## config.mk

```make
export PLATFORM = ihp-sg13g2
export DESIGN_NAME = wr_ptr_ctrl
export DESIGN_NICKNAME = d
export VERILOG_FILES = /design/src/rtl/fifo_pkg.sv /design/src/rtl/sync_ff_n.sv /design/src/rtl/wr_ptr_ctrl.sv
export SDC_FILE = /design/constraint.sdc
export NUM_CORES = 1
export LEC_CHECK = 0
export ABC_CLOCK_PERIOD_IN_PS = 4850
export BUFFER_PORTS_ARGS = -buffer_cell sg13g2_buf_2
export CAP_MARGIN = 5
export CORE_AREA = 18 18 86 89
export DETAILED_ROUTE_END_ITERATION = 7
export DIE_AREA = 0 0 104 107
export PLACE_DENSITY = 0.95
export SLEW_MARGIN = 20
export SYNTH_ARGS = -nofsm -noshare
export SYNTH_HDL_FRONTEND = slang
export SYNTH_SLANG_ARGS = --single-unit
```

## constraint.sdc

```tcl
create_clock -name wr_clk -period 4.85 [get_ports wr_clk]
set_input_delay 0.2425 -clock wr_clk [delete_from_list [all_inputs] [get_ports wr_clk]]
set_output_delay 0.2425 -clock wr_clk [all_outputs]
set_load 0.03 [all_outputs]
```

## src/rtl/fifo_pkg.sv

```systemverilog
// Shared async-FIFO helpers: Gray/binary conversion and depth derivation.
// Used by both the write-side and read-side pointer controllers.
package fifo_pkg;

    localparam int unsigned PTR_MAX_W = 32;

    typedef logic [PTR_MAX_W-1:0] ptr_t;

    function automatic int unsigned fifo_depth(input int unsigned addr_w);
        return 32'd1 << addr_w;
    endfunction

    function automatic ptr_t bin2gray(input ptr_t b);
        return b ^ (b >> 1);
    endfunction

    // Prefix XOR from the MSB; zero-extended upper bits leave the result intact.
    function automatic ptr_t gray2bin(input ptr_t g);
        ptr_t b;
        b[PTR_MAX_W-1] = g[PTR_MAX_W-1];
        for (int i = PTR_MAX_W - 2; i >= 0; i--) begin
            b[i] = b[i+1] ^ g[i];
        end
        return b;
    endfunction

endpackage

```

## src/rtl/sync_ff_n.sv

```systemverilog
// Parametrised-depth, parametrised-width flop chain for clock-domain crossing.
module sync_ff_n #(
    parameter int unsigned pWIDTH  = 1,
    parameter int unsigned pSTAGES = 2
) (
    input  logic              clk,
    input  logic              rst_n,
    input  logic [pWIDTH-1:0] d_i,
    output logic [pWIDTH-1:0] q_o
);

    logic [pWIDTH-1:0] stage_q [pSTAGES];

    always_ff @(posedge clk or negedge rst_n) begin
        if (!rst_n) begin
            for (int i = 0; i < pSTAGES; i++) begin
                stage_q[i] <= '0;
            end
        end else begin
            stage_q[0] <= d_i;
            for (int i = 1; i < pSTAGES; i++) begin
                stage_q[i] <= stage_q[i-1];
            end
        end
    end

    assign q_o = stage_q[pSTAGES-1];

endmodule

```

## src/rtl/wr_ptr_ctrl.sv

```systemverilog
// Write-domain pointer controller for the async FIFO: pointers, level, full/almost-full.
// Optional sticky overflow flag enabled by defining WR_PTR_CTRL_OVF_EN.
module wr_ptr_ctrl
    import fifo_pkg::*;
#(
    parameter int unsigned pADDR_WIDTH  = 4,
    parameter int unsigned pSYNC_STAGES = 2
) (
    input  logic                   wr_clk,
    input  logic                   wr_rst_n,
    input  logic                   wr_push,
    input  logic [pADDR_WIDTH:0]   rd_ptr,
    input  logic [pADDR_WIDTH:0]   wr_afull_thr,
    input  logic                   wr_ovf_clr,
    output logic                   wr_en,
    output logic [pADDR_WIDTH-1:0] wr_addr,
    output logic [pADDR_WIDTH:0]   wr_ptr,
    output logic                   wr_full,
    output logic                   wr_afull,
    output logic [pADDR_WIDTH:0]   wr_level,
    output logic                   wr_ovf
);

    localparam int unsigned PTR_W = pADDR_WIDTH + 1;
    localparam int unsigned DEPTH = fifo_depth(pADDR_WIDTH);

    logic [PTR_W-1:0] wr_bin_q,  wr_bin_d;
    logic [PTR_W-1:0] wr_gray_q, wr_gray_d;
    logic [PTR_W-1:0] level_q,   level_d;
    logic             full_q,    full_d;
    logic             afull_q,   afull_d;
    logic [PTR_W-1:0] rd_gray_s;
    logic [PTR_W-1:0] rd_bin_s;
    logic             accept_c;

    sync_ff_n #(
        .pWIDTH  (PTR_W),
        .pSTAGES (pSYNC_STAGES)
    ) u_rd_sync (
        .clk   (wr_clk),
        .rst_n (wr_rst_n),
        .d_i   (rd_ptr),
        .q_o   (rd_gray_s)
    );

    // Level is computed against the post-push pointer so a push and a read
    // pointer advance landing together cancel in one update.
    always_comb begin
        accept_c  = wr_push & ~full_q;
        wr_bin_d  = wr_bin_q + PTR_W'(accept_c);
        wr_gray_d = PTR_W'(bin2gray(ptr_t'(wr_bin_d)));
        rd_bin_s  = PTR_W'(gray2bin(ptr_t'(rd_gray_s)));
        level_d   = wr_bin_d - rd_bin_s;
        full_d    = (level_d == PTR_W'(DEPTH));
        afull_d   = (level_d >= wr_afull_thr);
    end

    always_ff @(posedge wr_clk or negedge wr_rst_n) begin
        if (!wr_rst_n) begin
            wr_bin_q  <= '0;
            wr_gray_q <= '0;
            level_q   <= '0;
            full_q    <= 1'b0;
            afull_q   <= 1'b0;
        end else begin
            wr_bin_q  <= wr_bin_d;
            wr_gray_q <= wr_gray_d;
            level_q   <= level_d;
            full_q    <= full_d;
            afull_q   <= afull_d;
        end
    end

    assign wr_en    = accept_c;
    assign wr_addr  = wr_bin_q[pADDR_WIDTH-1:0];
    assign wr_ptr   = wr_gray_q;
    assign wr_full  = full_q;
    assign wr_afull = afull_q;
    assign wr_level = level_q;

`ifdef WR_PTR_CTRL_OVF_EN
    logic ovf_q, ovf_d;

    // Set has priority over clear so a coincident overflow is never lost.
    always_comb begin
        ovf_d = ovf_q;
        if (wr_ovf_clr) begin
            ovf_d = 1'b0;
        end
        if (wr_push && full_q) begin
            ovf_d = 1'b1;
        end
    end

    always_ff @(posedge wr_clk or negedge wr_rst_n) begin
        if (!wr_rst_n) begin
            ovf_q <= 1'b0;
        end else begin
            ovf_q <= ovf_d;
        end
    end

    assign wr_ovf = ovf_q;
`else
    logic unused_ovf_clr;
    assign unused_ovf_clr = wr_ovf_clr;
    assign wr_ovf         = 1'b0;
`endif

endmodule

```

==> results of run 1 <==
[worst register-to-register path, stage by stage (launching register included)]
cell and delay [ps]:
dfrbpq_1 220, buf_1 170, and2_1 200, and3_2 210, xnor2_1 200, inv_1 110
nand2_1 60, a21oi_1 50, nor4_2 170, xor2_1 200, a221oi_1 120, or3_1 160
[flip-flops by register name, indices dropped and copies added (netlist names)]
register	flops
wr_full	1
wr_level	5
wr_ptr	4
u_rd_sync.stage_q	5
u_rd_sync.q_o	5
wr_bin_q	5
wr_afull	1
[layer usage]
layer   vias to the layer above  share of wire (%)
Metal1                      604                  -
Metal2                      505                 52
Metal3                       80                 37
Metal4                        0                 10
Metal5                        -                  0
[worst min path at each step]
stage / start / to / slack [ps] / depth (start not counted)
floorplan: u_rd_sync.stage_q[5]$_DFF_PN0_ / u_rd_sync.q_o[0]$_DFF_PN0_ / 180 / 0
global route: rd_ptr[1] / u_rd_sync.stage_q[6]$_DFF_PN0_ / 80 / 1
global placement: u_rd_sync.stage_q[5]$_DFF_PN0_ / u_rd_sync.q_o[0]$_DFF_PN0_ / 180 / 0
CTS: rd_ptr[4] / u_rd_sync.stage_q[9]$_DFF_PN0_ / 100 / 1
finish: rd_ptr[4] / u_rd_sync.stage_q[9]$_DFF_PN0_ / 110 / 1
detailed placement: u_rd_sync.stage_q[5]$_DFF_PN0_ / u_rd_sync.q_o[0]$_DFF_PN0_ / 190 / 0
[cells in the mapped netlist (all sizes together)]
cell    number  area, um2
and4         2       29.0
nand4        2       21.8
nor4         3       43.5
and2         4       36.3
nand3        5       45.4
a21o         6       76.2
a221oi       3       43.5
o21ai        4       36.3
or3          2       25.4
mux2         4       74.4
a21oi       10       90.7
and3         2       25.4
mux4         1       38.1
nand2b       6       59.9
nor2b        3       27.2
dfrbpq      26       1270
a22oi        1       10.8
nor2         8       58.1
xor2         4       58.1
tielo        1       7.26
inv         10       56.2
nand2       12       87.1
buf          6       43.5
or2          4       36.3
nor3         2       18.1
xnor2       20        290
[cell type report]
cell class              instances  area (um2)  area share, %
flip-flops and latches         26        1270           43.0
multi-input cells             108        1230           41.6
repair buffers                 39         336           11.3
inverters                      10        56.2           1.90
clock buffers                   5        45.4           1.53
clock inverters                 2        10.9          0.368
tie cells                       1        7.26          0.245
[cells by family after synthesis]
kind of cell | count (synthesis)
DFF | 26
muxes | 5
buffers and inverters | 16
other | 1
xor gates and xnor gates | 24
AOI/OAI and AO/OA | 24
and+or+nand+nor | 55
[metrics by stage]
step,std cells,cell area [um2],util [%]
final,191,2960,64.3
after global routing,191,2960,64.3
after CTS,191,2960,64.3
after detailed placement,184,2900,63.1
after global placement,184,2900,63.1
after floorplan,151,2610,-
[power groups by stage]
stage                     clock network (mW)  registers (mW)  logic (mW)
after floorplan                            0           0.481       0.251
after global placement                     0           0.418       0.412
after detailed placement                   0           0.420       0.440
after CTS                             0.0670           0.414       0.442
after global routing                  0.0758           0.419       0.484
final                                 0.0645           0.414       0.442
==> out/results.ini, run 1 <==
[setup_path]
worst-path-buf-inv = 2
critical_path.top_delay_family = simple AND/OR/NAND/NOR gates
arrival_ps = 2110
reg2reg_depth = 11
max_stage_delay_ps = 220
cp_cell_sequence = buf_1 > and2_1 > and3_2 > xnor2_1 > inv_1 > nand2_1 > a21oi_1 > nor4_2 > xor2_1 > a221oi_1 > or3_1
r2r_start = wr_bin_q[1]$_DFF_PN0_
path_depth = 11
crit_slowest_cell = dfrbpq_1
worstPathRequired_ps = 4940
crit_path_start = wr_bin_q[1]$_DFF_PN0_
cp-start-kind = flip-flop
reg2reg_slack_ps = 2840
crit_end = wr_afull$_DFF_PN0_
worstReg2RegEnd = wr_afull$_DFF_PN0_
path_class = reg -> reg
cp-end-kind = flip-flop
cp_max_fo = 8

[floorplan]
tap_cells = 0
die_x_um = 104
io_pins = 32
start_util_pct = 56.7
dieArea_um2 = 11100
die_y_um = 107
core_area_um2 = 4600
rows = 18

[global_route]
grtUsagemetal2_pct = 17.8
grt_pass1_vias = 1188
antenna_found_initial = 0
top_usage_layer = Metal2
grt_max_degree = 9
grt_usage_pct = 6.19
metal3_usage_pct = 7.78
use_metal4_pct = 0.824
grt_first_pass_wirelength_mm = 7.36
grt-ovfl-total = 0

[layout]
synthToLayoutAreaGrowth_pct = 13.3
fin_nets = 205
drive_gt1_share_pct = 20.4
fillers = 231
diodes = 0
final_common_cell = buf_2
final_cell_mix = 34 x buf_2, 26 x dfrbpq_1, 20 x xnor2_1

[detailed_routing]
vias = 1189
drt_iter0_markers = 171
viasPerCell = 6.23
wl_metal2_mm = 2.31
wl_mm = 4.44
wl_metal4_um = 464
drc = 0
dr.pass1.iters = 4
avgRoutedWirePerCell_um = 23.3
ant_nets = 0
wl_metal3_mm = 1.67

[pwr]
power.switching_mw = 0.332
power_per_cell_area_nw_per_um2 = 311
p_leak_nw = 120
p_seq_share_pct = 45.0
p_int_mw = 0.589
power.share.clock_pct = 7.0
combPwrFrac_pct = 48.0
peakVddDrop_mv = 1.82
netSwitchingFraction_pct = 36.0
power_mw = 0.921

[clock_network]
cts_buffer_depth = 2
cts_sinks = 26
cts_tree = built
root_buffer = buf_2
cts_buffers = 5
holdBufCountCts = 0
path_clk_slew_ps = 80
cts_resized = 0
htree_levels = 2
postCtsSetupBuffers = 0
clock_latency_ps = 210

[placement]
portBuffers = 29
finalWeightedCongestion = 0.489
hpwl_mm = 3.56
place_ws_ps = 2820

[synth]
avgSynthCellArea_um2 = 17.3
synth_compound_area_share_pct = 9.86
syn_area_um2 = 2610
synth_seq_cells = 26
synth_xor_area_share_pct = 13.3
muxShareOfSynthArea_pct = 4.31
syn_nets = 165
yosys_warnings = 1
netlist_instances = 151
yosys.area_share.simple_pct = 19.7
synth_comb_area_leader = simple AND/OR/NAND/NOR gates
synth_cell_type_count = 31
seq_area_frac_synth_pct = 48.8

[timing]
rsz0062_at_grt = no
slew_violations = 0
min_period_ps = 2010
drv_fanout = 0
skew_ps = 11.1
finalSetupTns_ps = 0
setup_viol_count_final = 0
period_share_pct = 41.5
fmax_ghz = 0.497
relSlewSlack_pct = 86.3
fin_ws_ps = 2840
holdWs_ps = 114
worst-slew-pin-transition_ps = 344
finalHoldViolCount = 0

[worst_hold_path]
min-delay-path-class = in -> reg

[outcome]
status = finished, final reports clean

[job]
max_cap_violations = 0

Note: power is estimated with default switching activity, not from simulation.
==> inputs of run 2 (changes only) <==
ABC_CLOCK_PERIOD_IN_PS = 1900   (was 4850)
CORE_AREA = 18 18 88 91   (was 18 18 86 89)
DIE_AREA = 0 0 106 109   (was 0 0 104 107)
PLACE_DENSITY = 0.91   (was 0.95)
clock period = 1.9 ns   (was 4.85 ns; I/O delays follow)
==> run 2 against run 1 <==
Net effect: clock-buffer cell count is the same; critical path depth shrank 1; via count shrank 2.0%; sequential share of layout area shrank 2.9 points; critical path type unchanged; sequential power grew to 2.6 times the previous value; worst hold slack gained 8.4 ps; global-route usage shrank 0.93 points; setup slack lost 2800 ps; critical endpoint unchanged.
==> out/results.ini, run 2 (same netlist as run 1, synthesis figures left out) <==
[pwr]
power_mw = 2.45  ; +170%
p_int_mw = 1.61  ; +170%
p_leak_nw = 131  ; +8.8%
netSwitchingFraction_pct = 34.3  ; -1.7 points
power.share.clock_pct = 8.5  ; +1.5 points
power_per_cell_area_nw_per_um2 = 771  ; +150%
combPwrFrac_pct = 47.5  ; -0.5 points
power.switching_mw = 0.841  ; +150%
p_seq_share_pct = 44.0  ; -1.0 points
peakVddDrop_mv = 6.34  ; +250%

[outcome]
status = finished, final reports clean

[setup_path]
path_class = reg -> reg
crit_slowest_cell = a221oi_1
cp_max_fo = 5  ; -3
worstPathRequired_ps = 1980  ; -2960 ps
cp_cell_sequence = xnor2_1 > buf_2 > mux2_1 > nand3_1 > a221oi_1 > a21oi_1 > nor4_2 > xor2_1 > a221oi_1 > or3_1
cp-start-kind = flip-flop
critical_path.top_delay_family = compound AO/OA/AOI/OAI gates
arrival_ps = 1950  ; -160 ps
worst-path-buf-inv = 1  ; -1
cp_common_cell = a221oi_1
cp-end-kind = flip-flop
max_stage_delay_ps = 280  ; +60 ps

[detailed_routing]
drt_iter0_markers = 106  ; -38%
avgRoutedWirePerCell_um = 20.8  ; -11%
ant_nets = 0  ; unchanged
drc = 0  ; unchanged
vias = 1165  ; -2.0%
viasPerCell = 5.55  ; -11%
wl_mm = 4.36  ; -1.9%
dr.pass1.iters = 4  ; unchanged

[timing]
period_share_pct = 98.4  ; +57 points
relSlewSlack_pct = 89.2  ; +2.9 points
skew_ps = 2.87  ; -8.27 ps
worst-slew-pin-transition_ps = 271  ; -72.5 ps
fmax_ghz = 0.535  ; +7.6%
fin_ws_ps = 30.5  ; -2810 ps
drv_fanout = 0  ; unchanged
min_period_ps = 1870  ; -143 ps
setup_viol_count_final = 0  ; unchanged
finalHoldViolCount = 0  ; unchanged
slew_violations = 0  ; unchanged
holdWs_ps = 122  ; +8.42 ps

[layout]
postLayoutCellArea_um2 = 3180  ; +7.4%
final_cell_mix = 31 x buf_2, 25 x dfrbpq_1, 22 x buf_1
fin_nets = 224  ; +9.3%
final_common_cell = buf_2
diodes = 0  ; unchanged
drive_gt1_share_pct = 21.0  ; +0.53 points
synthToLayoutAreaGrowth_pct = 21.7
final_util_pct = 63.6  ; -0.67 points

[placement]
hpwl_mm = 3.33  ; -6.4%
finalWeightedCongestion = 0.468  ; -4.3%
portBuffers = 29  ; unchanged
placed_cell_area_um2 = 2930  ; +1.0%
place_ws_ps = 44.4  ; -2780 ps

[clock_network]
path_clk_slew_ps = 50  ; -30 ps
cts_sinks = 26  ; unchanged
cts_buffer_depth = 2  ; unchanged
cts_tree = built
htree_levels = 2  ; unchanged
cts_buffers = 5  ; unchanged
clock_latency_ps = 190  ; -20 ps
root_buffer = buf_4

[floorplan]
core_area_um2 = 5000  ; +8.5%
dieArea_um2 = 11600  ; +3.8%
rows = 19  ; +1
start_util_pct = 52.3  ; -4.5 points
io_pins = 32  ; unchanged
die_x_um = 106  ; +1.9%
die_y_um = 109  ; +1.9%
tap_cells = 0  ; unchanged

[global_route]
grt_first_pass_wirelength_mm = 6.81  ; -7.4%
antenna_found_initial = 0  ; unchanged
grt_usage_pct = 5.26  ; -0.93 points
grt_max_degree = 9  ; unchanged
grt_pass1_vias = 1137  ; -4.3%
grt-ovfl-total = 0  ; unchanged

[job]
max_cap_violations = 0  ; unchanged

[worst_hold_path]
min-delay-path-class = in -> async

-- run 2: changes by cell type in the layout (fill, tap and decap cells not counted) --
cell,previous run,this run
buf_1,10,22
buf_4,0,5
inv_2,1,2
and2_1,4,3
inv_1,11,10
buf_2,34,31
dlygate4sd3_1,0,5
and2_2,0,1
dfrbpq_1,26,25
dfrbpq_2,0,1
-- run 2: power groups by stage --
stage	Sequential [mW]	Combinational [mW]	Clock (mW)
after global routing	1.10	1.28	0.239
final	1.08	1.16	0.208
after floorplan	1.23	0.642	0
after CTS	1.08	1.10	0.217
after detailed placement	1.09	1.09	0
after global placement	1.08	1.05	0
-- run 2: stage by stage --
| stage | std cells | TNS (ps) |
|---|---|---|
| 4_1_cts | 200 | 0 |
| 3_3_place_gp | 188 | 0 |
| 3_5_place_dp | 188 | 0 |
| 6_report | 210 | 0 |
| 5_1_grt | 210 | -159 |
| 2_1_floorplan | 151 | 0 |
-- run 2: area by class of cell --
cell class / instances / area (um2)
Fill cell: 265 / 1820
Sequential cell: 26 / 1280
Multi-Input combinational cell: 108 / 1230
Timing Repair Buffer: 58 / 523
Clock buffer: 5 / 72.6
Inverter: 10 / 58.1
Clock inverter: 2 / 10.9
Tie cell: 1 / 7.26
-- run 2: final timing paths --
path,start,endpoint,slack (ps),depth (start not counted)
max,u_rd_sync.q_o[3]$_DFF_PN0_,wr_afull$_DFF_PN0_,30,10
min,wr_rst_n,u_rd_sync.stage_q[8]$_DFF_PN0_,120,1
max reg2reg,u_rd_sync.q_o[3]$_DFF_PN0_,wr_afull$_DFF_PN0_,30,10
min reg2reg,u_rd_sync.stage_q[5]$_DFF_PN0_,u_rd_sync.q_o[0]$_DFF_PN0_,200,0
max in group asynchronous,wr_rst_n,u_rd_sync.q_o[1]$_DFF_PN0_,1300,3
min in group wr_clk,wr_afull_thr[4],wr_afull$_DFF_PN0_,160,3
-- run 2: worst register-to-register path, stage delays in order, from the launching register on --
cell	delay, ps
dfrbpq_1	190
xnor2_1	110
buf_2	120
mux2_1	150
nand3_1	100
a221oi_1	280
a21oi_1	140
nor4_2	190
xor2_1	200
a221oi_1	120
or3_1	160
-- run 2: timing repair --
action                                  CTS  global route
hold endpoints to repair                  5             0
setup buffers                             0            10
resized for setup                         0             4
endpoints found under the setup margin    0             2
hold buffers                              5             0
-- run 2: layer usage --
layer / vias up / track usage [%] / routed length (um)
Metal2: 478 / 14.8 / 2570
Metal4: 0 / 0 / 202
Metal1: 650 / - / -
Metal5: - / 0 / 0
Metal3: 37 / 7.08 / 1580
==> inputs of run 3 (changes only) <==
CORE_AREA = 18 18 90 93   (was 18 18 88 91)
DIE_AREA = 0 0 108 111   (was 0 0 106 109)
PLACE_DENSITY = 0.87   (was 0.91)
==> run 3 against run 2 <==
Net effect: clock skew increased by 1.8 ps; first-iteration DRC count is 1.9% lower; final cell count down 3.3%; flip-flop and latch count unchanged; global-route usage shrank 0.11 points; via count shrank 1.5%; sequential power about the same; critical path depth unchanged; design area down 1.7%; critical path type unchanged; highest routed layer unchanged.
==> out/results.ini, run 3 (same netlist as run 1, synthesis figures left out) <==
[detailed_routing]
wl_mm = 4.24  ; -2.9%
wl_metal3_mm = 1.67  ; +5.4%
wl_metal4_um = 90  ; -55%
dr.pass1.iters = 4  ; unchanged
wl_metal2_mm = 2.48  ; -3.8%
viasPerCell = 5.65  ; +1.8%
ant_nets = 0  ; unchanged
drt_iter0_markers = 104  ; -1.9%
drc = 0  ; unchanged
avgRoutedWirePerCell_um = 20.9  ; +0.48%
vias = 1147  ; -1.5%

[layout]
drive_gt1_share_pct = 20.7  ; -0.26 points
final_common_cell = buf_2
diodes = 0  ; unchanged
layout.cells.non_filler = 203  ; -3.3%
final_cell_mix = 32 x buf_2, 26 x dfrbpq_1, 20 x xnor2_1
synthToLayoutAreaGrowth_pct = 19.7
fin_nets = 217  ; -3.1%

[global_route]
antenna_found_initial = 0  ; unchanged
grt-ovfl-total = 0  ; unchanged
grt_pass1_vias = 1135  ; -0.18%
grt_usage_pct = 5.14  ; -0.11 points
grt_first_pass_wirelength_mm = 6.84  ; +0.43%
grt_max_degree = 9  ; unchanged

[clock_network]
cts_tree = built
clock_latency_ps = 190  ; about the same
root_buffer = buf_4
cts_buffer_depth = 2  ; unchanged
cts_buffers = 5  ; unchanged
cts_sinks = 26  ; unchanged
htree_levels = 2  ; unchanged
path_clk_slew_ps = 50  ; about the same

[pwr]
power.switching_mw = 0.813  ; -3.3%
power.share.clock_pct = 8.7  ; +0.2 points
power_per_cell_area_nw_per_um2 = 764  ; -0.98%
p_leak_nw = 146  ; +11%
combPwrFrac_pct = 46.6  ; -0.9 points
peakVddDrop_mv = 6.16  ; -2.8%
p_int_mw = 1.57  ; -2.3%
p_seq_share_pct = 44.6  ; +0.6 points
netSwitchingFraction_pct = 34.1  ; -0.22 points

[setup_path]
cp-start-kind = flip-flop
cp-end-kind = flip-flop
arrival_ps = 1890  ; -60 ps
cp_max_fo = 5  ; unchanged
worstPathRequired_ps = 1980  ; about the same
path_class = reg -> reg

[timing]
skew_ps = 4.71  ; +1.84 ps
period_share_pct = 95.1  ; -3.3 points
fmax_ghz = 0.553  ; +3.5%
drv_fanout = 0  ; unchanged
relSlewSlack_pct = 90.0  ; +0.78 points
setup_viol_count_final = 0  ; unchanged
rsz0062_at_grt = no
worst-slew-pin-transition_ps = 252  ; -19.4 ps
finalSetupTns_ps = 0  ; unchanged
min_period_ps = 1810  ; -62.7 ps
finalHoldViolCount = 0  ; unchanged
slew_violations = 0  ; unchanged

[placement]
finalWeightedCongestion = 0.490  ; +4.7%
dp.cells = 187  ; -0.53%
hpwl_mm = 3.36  ; +0.87%
portBuffers = 29  ; unchanged

[job]
max_cap_violations = 0  ; unchanged

[floorplan]
start_util_pct = 50.9  ; -1.4 points
rows = 19  ; unchanged
io_pins = 32  ; unchanged
die_x_um = 108  ; +1.9%
tap_cells = 0  ; unchanged
core_area_um2 = 5140  ; +2.8%
dieArea_um2 = 12000  ; +3.8%
die_y_um = 111  ; +1.8%

[outcome]
status = finished, final reports clean

[worst_hold_path]
min-delay-path-class = in -> async

run 3: critical path, cell delays in order, from the launching register on:
cell	delay (ps)
dfrbpq_1	210
xnor2_1	110
buf_2	120
buf_2	90
mux2_2	180
a221oi_1	220
a21oi_1	130
nor4_2	170
xor2_1	190
a221oi_1	120
or3_1	160
run 3: per-layer routing:
| metal | vias up | part of all wire [%] | GRT usage (%) |
|---|---|---|---|
| Metal5 | - | 0 | 0 |
| Metal4 | 0 | 2.1 | 0 |
| Metal3 | 22 | 39 | 7.28 |
| Metal2 | 490 | 58 | 14.4 |
| Metal1 | 635 | - | - |
run 3: cell type report:
type | count | area [um2]
clock buffer | 5 | 72.6
timing repair buffer | 51 | 474
tie | 1 | 7.26
fill | 260 | 2010
multi-input combinational | 108 | 1230
sequential | 26 | 1270
clock inverter | 2 | 10.9
inverter | 10 | 56.2
run 3: final timing paths:
check                                                from                    endpoint  slack (ps)  depth (start not counted)
max in group asynchronous                        wr_rst_n  u_rd_sync.q_o[0]$_DFF_PN0_        1320                          3
min reg2reg                u_rd_sync.stage_q[6]$_DFF_PN0_  u_rd_sync.q_o[1]$_DFF_PN0_         200                          0
min in group wr_clk                       wr_afull_thr[4]          wr_afull$_DFF_PN0_         160                          3
min                                              wr_rst_n         wr_ptr[2]$_DFF_PN0_         140                          1
max                            u_rd_sync.q_o[3]$_DFF_PN0_          wr_afull$_DFF_PN0_          90                         10
max reg2reg                    u_rd_sync.q_o[3]$_DFF_PN0_          wr_afull$_DFF_PN0_          90                         10
run 3: power by group through the flow:
stage / Sequential (mW) / Clock (mW) / Combinational [mW]
final: 1.07 / 0.209 / 1.11
after global routing: 1.08 / 0.239 / 1.22
after CTS: 1.07 / 0.217 / 1.11
after detailed placement: 1.07 / 0 / 1.10
after global placement: 1.07 / 0 / 1.06
after floorplan: 1.23 / 0 / 0.642
run 3: metrics by stage:
stage | area [um2] | setup slack, ps | utilization (%) | hold WS, ps | total power [mW]
final | 3130 | 93.1 | 60.9 | 139 | 2.39
after global routing | 3130 | 5.96 | 60.9 | 132 | 2.53
after CTS | 3090 | 26.9 | 60.2 | 133 | 2.39
after detailed placement | 2930 | 35.3 | 57.0 | 184 | 2.18
after global placement | 2930 | 150 | 57.0 | 184 | 2.13
after floorplan | 2610 | 159 | - | 127 | 1.87
run 3: timing repair:
item / in CTS / in global routing
hold endpoints to repair: 5 / 0
setup endpoints to repair: 0 / 2
hold buffers: 5 / 0
gates resized for setup: 0 / 1
setup buffers: 0 / 4
